**src/rtl/sseg_mux_nx.sv**
```systemverilog
// sseg_mux_nx: N-digit multiplexed seven-segment driver with shadow regs, blanking, PWM and ghost guard
module sseg_mux_nx #(
  parameter int NUM_DIGITS  = 4,
  parameter int REFRESH_DIV = 100000,
  parameter int GUARD       = 2
)(
  input  logic                    clk,
  input  logic                    rst_n,
  input  logic [4*NUM_DIGITS-1:0] value,
  input  logic [NUM_DIGITS-1:0]   dp_in,
  input  logic                    load,
  input  logic                    blank_lz,
  input  logic [3:0]              brightness,
  output logic [6:0]              seg,
  output logic                    dp,
  output logic [NUM_DIGITS-1:0]   an,
  output logic                    slot_tick
);
  localparam int PW = $clog2(REFRESH_DIV);
  localparam int IW = $clog2(NUM_DIGITS);
  logic [PW-1:0]           presc;
  logic [IW-1:0]           idx;
  logic [3:0]              pwm_cnt;
  logic [4*NUM_DIGITS-1:0] sh_val;
  logic [NUM_DIGITS-1:0]   sh_dp;
  logic [NUM_DIGITS-1:0]   blank;
  logic [3:0]              nib;
  logic [6:0]              dec;
  logic                    wrap, last, lit, nz;
  assign wrap = presc == PW'(REFRESH_DIV - 1);
  assign last = idx == IW'(NUM_DIGITS - 1);
  assign nib  = sh_val[{idx, 2'b00} +: 4];
  assign lit  = presc >= PW'(GUARD) && pwm_cnt < brightness && !blank[idx];
  // a digit blanks only when it and every more-significant digit carry neither a nibble nor a dp
  always_comb begin
    nz = 1'b0;
    blank = '0;
    for (int i = NUM_DIGITS - 1; i >= 0; i--) begin
      nz = nz | (|sh_val[4*i +: 4]) | sh_dp[i];
      blank[i] = blank_lz && i != 0 && !nz;
    end
  end
  always_comb begin
    case (nib)
      4'h0: dec = 7'h40;
      4'h1: dec = 7'h79;
      4'h2: dec = 7'h24;
      4'h3: dec = 7'h30;
      4'h4: dec = 7'h19;
      4'h5: dec = 7'h12;
      4'h6: dec = 7'h02;
      4'h7: dec = 7'h78;
      4'h8: dec = 7'h00;
      4'h9: dec = 7'h10;
      4'hA: dec = 7'h08;
      4'hB: dec = 7'h03;
      4'hC: dec = 7'h46;
      4'hD: dec = 7'h21;
      4'hE: dec = 7'h06;
      default: dec = 7'h0E;
    endcase
  end
  always_ff @(posedge clk or negedge rst_n) begin
    if (!rst_n) begin
      presc     <= '0;
      idx       <= '0;
      pwm_cnt   <= '0;
      sh_val    <= '0;
      sh_dp     <= '0;
      seg       <= 7'h7F;
      dp        <= 1'b1;
      an        <= '1;
      slot_tick <= 1'b0;
    end else begin
      presc   <= wrap ? '0 : presc + 1'b1;
      pwm_cnt <= pwm_cnt + 1'b1;
      if (wrap) idx <= last ? '0 : idx + 1'b1;
      if (load) begin
        sh_val <= value;
        sh_dp  <= dp_in;
      end
      seg       <= blank[idx] ? 7'h7F : dec;
      dp        <= ~sh_dp[idx];
      an        <= lit ? ~(NUM_DIGITS'(1) << idx) : '1;
      slot_tick <= wrap;
    end
  end
endmodule

```
**config.mk**
```make
export PLATFORM = ihp-sg13g2
export DESIGN_NAME = sseg_mux_nx
export DESIGN_NICKNAME = d
export VERILOG_FILES = /design/src/rtl/sseg_mux_nx.sv
export SDC_FILE = /design/constraint.sdc
export NUM_CORES = 1
export LEC_CHECK = 0
export ABC_AREA = 1
export BUFFER_PORTS_ARGS = -buffer_cell sg13g2_buf_4
export CORE_MARGIN = 35
export CORE_UTILIZATION = 51
export CTS_CLUSTER_DIAMETER = 30
export DETAILED_ROUTE_END_ITERATION = 12
export GPL_ROUTABILITY_DRIVEN = 0
export PLACE_DENSITY = 0.76
export SETUP_SLACK_MARGIN = 0.1
export SYNTH_ARGS = -nofsm -noshare
export SYNTH_HDL_FRONTEND = slang
export SYNTH_SLANG_ARGS = --single-unit
```
**constraint.sdc**
```tcl
create_clock -name clk -period 1.7 [get_ports clk]
set_clock_uncertainty 0.05 [all_clocks]
set_input_delay 0.085 -clock clk [delete_from_list [all_inputs] [get_ports clk]]
set_output_delay 0.085 -clock clk [all_outputs]
set_load 0.05 [all_outputs]
```
# Word-level counts from Yosys, hierarchy flattened

Memories as Yosys holds them, arrays and structs flattened.
Index checks and enable logic that the tools add are counted.
W data, S select, Z words.

$add $sub $neg: 3
Order comparisons: 3
Eq/ne operators: 2
Shift operators: 2
Muxes and demuxes: 8
Bitwise logic cells: 7
Reduce and logical (&&, ||, !) cells: 12

Operators by type and width:

| kind                    | number |
|---|---|
| $add A17 B1 Y17 const B | 1 |
| $eq A17 B17 Y1 const B  | 1 |
| $ge A17 B2 Y1 const B   | 1 |
| $mux W17                | 1 |
| $shiftx A16 B5 Y4       | 1 |
| $reduce_or A4 Y1        | 3 |
| $mux W7                 | 1 |
| $logic_and A1 B1 Y1     | 5 |
| $or A1 B1 Y1            | 5 |
| $add A4 B1 Y4 const B   | 1 |
| $bmux W1 S2             | 2 |
| $logic_not A1 Y1        | 4 |
| $lt A4 B4 Y1            | 1 |
| $mux W4                 | 1 |
| $not A4 Y4              | 1 |
| $shl A1 B2 Y4 const A   | 1 |
| $lt A2 B3 Y1 const B    | 1 |
| $add A2 B1 Y2 const B   | 1 |
| $eq A2 B2 Y1 const B    | 1 |
| $mux W1                 | 2 |
| $mux W2                 | 1 |
| $not A1 Y1              | 1 |

Register bits: 56
Bits in read-only memories: 112
Input port bits: 28
Output and inout bits: 13
Memories kept: 1

Memories:

| memory          | depth | bits a word | rd ports | clocked after Yosys merged registers in | wr ports | RTL line | source |
|---|---|---|---|---|---|---|---|
| (no name shown) | 16    | 7           | 1        | 0                                       | 0        | 44       | `case (nib)` |

# Logic depth before layout (Yosys ltp)

Gate-level depths: netlist of the first run.

Depth after elaboration: 13
Depth in mapped cells: 11
Mapped depth without buffers: 11

# Worst setup path before layout of the first run

No wires, ideal clock.

Kind: flip-flop to flip-flop
Start: register presc[1]
End: register presc[16]
Setup time: 0.119 ns
Arrival time: 1.236 ns
Required time: 1.531 ns
Path slack: 0.294 ns
Cell stages (with the launch flop): 10
Period minus slack after synthesis: 1.406 ns
Path through: dfrbpq_1 nand2_2 nor3_2 nand4_1 nor3_2 nand4_1 nor3_2 nand2_2 nand2_1 nor2b_2

Cells in the longest elaborated chain, start to end: 2
Elaborated cells on any way between the ends: 3
Those cells by class: add/sub: 1; eq/ne: 1; mux: 1

RTL lines:

| what                                                     | RTL line | source |
|---|---|---|
| from (decl)                                              | 21       | `logic [PW-1:0] presc;` |
| from (signal assigned)                                   | 75       | `presc <= wrap ? '0 : presc + 1'b1;` |
| $add A17 B1 Y17 / $eq A17 B17 Y1 (equally long branches) | 75, 30   |  |
| $mux W17 (*)                                             | 75       |  |

Mark *: on every way between the ends. The rest lies on a longest branch, timed or not.
A chain may end at the register's enable or synchronous reset.

# Worst setup path in the final report of the first run

Ends and elaborated chain as after synthesis.

==> metrics.txt, run 1 <==
outcome completed; clk buf depth 2; worst skew pair latency 230 ps; Vias 1996; dpl hpwl 6270 microns; Ports 41; RR Startpoint presc[1]; largest net degree at the start of global routing 9; achievable clock frequency 663 MHz; pins over their fanout limit 0; Metal4 WL post-DR 226 microns; CP arrival 1570 ps; Unique masters post-synth 23; Pins Over Slew Limit 0; Final Setup Violations 0; total grt overflow 0; Nets 381; GRT Overall Usage 4.07%; Core ar. 8620 sq um; first-pass GRT wire length 12500 microns; Worst Path Required 1760 ps; Critical Path End Type register; Hold WC Path Type input pin to register; Metal3 WL 3640 microns; DIE WIDTH 165 microns; Worst Setup SP presc[1]; Netlist Area Pre-Place 4630 sq um; tap cells 0; initial antenna violation count 0; slowest cell on the critical path dfrbpq_1; worst reg-to-reg path cell count 9; dpl cells 317; Critical Setup Path Class register to register; CTS sink cnt 56; pre-CTS setup slack 189 ps; max cap viols 0; worst setup path endpoint presc[16]; post-route antenna net violation count 0; fin crit period 1510 ps; initial core utilization 53.7%; R2R Setup Slk 190 ps; crit-path cells nand2_2, nor3_2, nand4_1, nor3_2, nand4_1, nor3_2, nand2_2, nand2_1, nor2b_2; area grow syn2layout 25.1%; vias in the first global route 2036; CP dominant cell by count nor3_2; DR vias/cell 5.69; area leader, netlist dfrbpq_1; static leakage 218 nW; CTS tree done; Detailed Route WL 8050 microns; Diodes inserted 0; die extent in y 165 microns; top post-synthesis cells by area dfrbpq_1 59%, inv_1 5.6%, mux2_1 5.1%, nor2_1 4.7%, nand2_1 3.4%; die area 27300 sq um; reg-to-reg critical path endpoint presc[16]; Initial DRT Pass Iterations 4; unrepaired setup endpoints after global routing false; Max stage delay on crit path 210 ps; fin cells 351; setup slack after layout 192 ps; Max H-tree Level 3; Mapped Nets 294; commonest non-fill, non-tap cells in the layout 56 x dfrbpq_1, 49 x buf_4, 48 x inv_1; port bufs 40; critical path fanouts, max 4; normalized max-slew margin 86.5%; setup tns final 0 ps; Rows 24; # DRC 0; Fin. Hold Viols 0; worst hold slack 37.3 ps; wl on Metal2 4180 microns; Max IR drop VDD 4500 uV; Yosys warnings 1; cts bufs inserted 9; syn avg cell area 17.4 sq um; Worst setup SP type register; Yosys top cell area share 59.3%; FF+latch count, synth 56; fraction of layout cells with a size suffix above 1 15.7%; Slew @ Worst Pin 339 ps; cell count after synthesis 266; most common cell after layout, fill and taps aside dfrbpq_1; Wirelength per Cell 22.9 microns; Final Power 2.57 mW; clock transition at the registers of the reported paths 50 ps; Seq/Total Area, Yosys 59.3%; Iter 0 DRT Violations 192; CTS Root Cell buf_4; top sig layer Metal4; crit share post-route 88.7%; Pwr per Cell Area 444 nW/um^2
## cells in the mapped netlist
cell,instances
and2_1,3
a22oi_1,10
mux2_1,13
nand3b_1,1
xor2_1,5
inv_1,48
nand2_2,2
nand4_1,7
o21ai_1,16
nor4_1,6
buf_1,3
xnor2_1,5
nand3_1,4
nor3_1,10
nand2b_1,1
nor3_2,3
nor2b_1,9
a21oi_1,9
and3_1,2
nor2_1,30
dfrbpq_1,56
nand2_1,22
nor2b_2,1
## kinds of logic after synthesis
group	Yosys count	synth area share [%]
xor gates and xnor gates	10	3.14
buffers and inverters	51	6.12
AOI/OAI and AO/OA	35	7.24
and+or+nand+nor	101	19.1
DFF	56	59.3
muxes	13	5.10
## worst min-delay path by stage
stage	cells past startpoint	end	start
finish	2	sh_val[1]	load
global route	2	sh_val[1]	load
CTS	2	sh_val[1]	load
detailed placement	3	sh_val[9]	value[9]
global placement	3	sh_dp[3]	dp_in[3]
floorplan	0	an[0]	rst_n
## routing by layer
layer   up-vias  global-route usage (%)
Metal5        -                       0
Metal4        0                       0
Metal3       54                    6.60
Metal2      855                    10.1
Metal1     1087                       -
## sequential cells by signal, indices dropped and copies added (netlist names)
signal and flops:
slot_tick 1, an 4, presc 17, sh_dp 4, pwm_cnt 4, idx 2, sh_val 16, dp 1
seg 7
## per-stage QoR
step / utilization, % / area, sq um
6_report: 67.2 / 5790
2_1_floorplan: - / 4630
5_1_grt: 67.2 / 5790
3_5_place_dp: 61.3 / 5290
4_1_cts: 66.8 / 5760
3_3_place_gp: 61.3 / 5290
## cell type report
| cell class | count | area (sq um) |
|---|---|---|
| repair buffers | 79 | 1050 |
| multi-input cells | 159 | 1600 |
| flip-flops and latches | 56 | 2740 |
| clock buffers | 9 | 131 |
| fillers | 410 | 2830 |
| inverters | 48 | 261 |
## power breakdown
group / internal (mW) / switching [mW]
registers: 1.83 / 0.0233
clock network: 0.195 / 0.249
logic: 0.134 / 0.140
## what timing repair did
action | in CTS | in global routing
resized for setup | 0 | 0
setup buffers | 0 | 4
hold buffers | 21 | 0
endpoints found under the setup margin | 0 | 2
hold endpoints to repair | 20 | 0
## critical path, delay by kind of cell (launching register included)
family	cells	cell delay, ps
flip-flops	1	210
AND/OR/NAND/NOR	9	1120
No activity file was read; power rests on OpenSTA's default activity.
==> run 2, diff against run 1 <==
Settings changed: ABC_AREA 1 to not set.
==> run 2 against run 1 <==
Maximum frequency increased by 5.4%. Largest power group unchanged. Design area is 0.75% higher. Count of clock-buffer cells in the layout is the same. Combinational power up 7.3%. Sequential power barely moved. Die area rose by 0.54%. Wire length up 0.66%. Largest cell class unchanged.
==> metrics.txt, run 2 <==
max FFs per register 17; Core ar. 8670 sq um; post-CTS setup buffer count 0; port bufs 40; die extent in y 166 microns; P_sw 0.409 mW; Nets 337; # DRC 0; CTS tree done; Fin. Hold Viols 0; most used flip-flop cell after synthesis dfrbpq_1; Slew @ Worst Pin 301 ps; vias in the first global route 1913; RR Startpoint idx[1]; CTS Root Cell buf_4; Rows 24; crit share post-route 84.2%; setup tns final 0 ps; normalized max-slew margin 88.0%; DR vias/cell 5.81; Seq/Total Area, Yosys 58.7%; Iter 0 DRT Violations 98; clock transition at the registers of the reported paths 50 ps; max cap viols 0; Worst Path Required 1740 ps; Net Sw Frac 15.8%; Unique masters post-synth 28; CP arrival 1470 ps; Mapped Nets 250; commonest non-fill, non-tap cells in the layout 56 x dfrbpq_1, 49 x buf_4, 23 x inv_1, 23 x dlygate4sd3_1, 21 x mux2_1; most common cell after layout, fill and taps aside dfrbpq_1; worst reg-to-reg path cell count 6; commonest cells in the netlist 56 x dfrbpq_1, 23 x inv_1, 21 x mux2_1, 16 x nand2_1, 15 x xnor2_1; syn avg cell area 21.0 sq um; Wirelength per Cell 26.4 microns; area grow syn2layout 24.9%; Worst setup SP type register; WHS Path Cells 2; CTS sink cnt 56; cell count after synthesis 222; reg-to-reg critical path endpoint seg[0]; fraction of layout cells with a size suffix above 1 16.9%; Pins Over Slew Limit 0; Critical Setup Path Class register to register; unrepaired setup endpoints after global routing false; FF+latch count, synth 56; dpl cells 275; top post-synthesis cells by area dfrbpq_1 59%, mux2_1 8.2%, xnor2_1 4.7%, mux4_1 4.1%, inv_1 2.7%; Critical Path End Type register; Max H-tree Level 3; achievable clock frequency 699 MHz; Sequential Power Share 71.6%; worst skew pair latency 230 ps; total grt overflow 0; cell internal pwr 2.18 mW; fin cells 307; biggest regs presc x17, sh_val x16, seg x7; pins over their fanout limit 0; DIE WIDTH 166 microns; dpl hpwl 6380 microns; cts bufs inserted 9; Yosys warnings 1; GRT Overall Usage 4.05%; clk buf depth 2; count leader, synth dfrbpq_1; post-route antenna net violation count 0; outcome completed; first-pass GRT wire length 12600 microns; Diodes inserted 0; Final Power 2.59 mW; combinational share of power 11.4%; Worst Hold End sh_dp[2]; largest reg by FF count presc; Detailed Route WL 8110 microns; initial antenna violation count 0; Netlist Area Pre-Place 4670 sq um; initial core utilization 53.9%; Clk pwr share 17.0%; Ports 41; tap cells 0; Hold WC Path Type input pin to register; Worst Setup SP idx[1]; fin crit period 1430 ps; Max IR drop VDD 4900 uV; Worst Hold Launch load; critical path fanouts, max 6; largest net degree at the start of global routing 9; Initial DRT Pass Iterations 4; area leader, netlist dfrbpq_1; Pwr per Cell Area 444 nW/um^2; Final Setup Violations 0; static leakage 221 nW; Vias 1783; die area 27500 sq um; Yosys top cell area share 58.7%; R2R Setup Slk 270 ps
-- run 2: cell types whose count changed after synthesis, sizes merged, moves of 4 or more --
| cell | change |
|---|---|
| inv | -25 |
| nor2 | -17 |
| o21ai | -11 |
| a22oi | -10 |
| xnor2 | +10 |
| mux2 | +8 |
| nand2 | -8 |
| a221oi | +6 |
| a21oi | -5 |
| mux4 | +5 |
| nor2b | -5 |
| nor3 | -5 |
| nand2b | +4 |
| nand4 | -4 |
-- run 2: area by class of cell --
class                   count  area (sq um)
fillers                   393          2830
clock buffers               9           131
multi-input cells         137          1740
flip-flops and latches     56          2740
inverters                  23           125
repair buffers             82          1090
-- run 2: worst max path at each step --
| stage | endpoint | slack (ps) | depth (start not counted) |
|---|---|---|---|
| floorplan | presc[13] | 480 | 5 |
| global placement | seg[0] | 390 | 6 |
| detailed placement | seg[0] | 290 | 6 |
| CTS | seg[0] | 280 | 6 |
| global route | seg[0] | 140 | 6 |
| finish | seg[0] | 270 | 6 |
-- run 2: logic make-up after synthesis --
family	count (synthesis)	synth area share [%]
AND/OR/NAND/NOR	75	14.9
flip-flops	56	58.7
buffers and inverters	29	4.00
AO/OA/AOI/OAI	15	3.61
multiplexers	26	12.2
XOR/XNOR	21	6.52
-- run 2: worst max-delay path, cell delays in order, from the launching register on --
cell      delay, ps
dfrbpq_1        320
mux4_1          280
buf_1           140
nor2b_1         190
nor2_1           70
mux2_1          130
a221oi_1        120
-- run 2: repair_timing --
action	CTS	global route
gates resized for setup	0	0
hold buffers	23	0
hold endpoints to repair	24	0
-- run 2: power by group through the flow --
| stage | clock [mW] | sequential [mW] | combinational [mW] |
|---|---|---|---|
| final | 0.440 | 1.85 | 0.295 |
| after global routing | 0.498 | 1.86 | 0.317 |
| after CTS | 0.456 | 1.85 | 0.298 |
| after detailed placement | 0 | 1.87 | 0.264 |
| after global placement | 0 | 1.88 | 0.256 |
| after floorplan | 0 | 1.87 | 0.150 |
-- run 2: per-stage QoR --
stage	setup slack, ps	util, %	cell area [sq um]	hold slack (ps)
6_report	269	67.3	5840	37.6
5_1_grt	137	67.3	5840	5.67
4_1_cts	282	67.3	5840	27.1
3_5_place_dp	288	61.5	5330	213
3_3_place_gp	386	61.5	5330	210
2_1_floorplan	483	-	4670	132
-- run 2: layer usage --
layer | wire length (microns) | up-vias | global-route usage, %
Metal1 | - | 985 | -
Metal2 | 4430 | 777 | 10.0
Metal3 | 3610 | 21 | 6.51
Metal4 | 68 | 0 | 0
Metal5 | 0 | - | 0
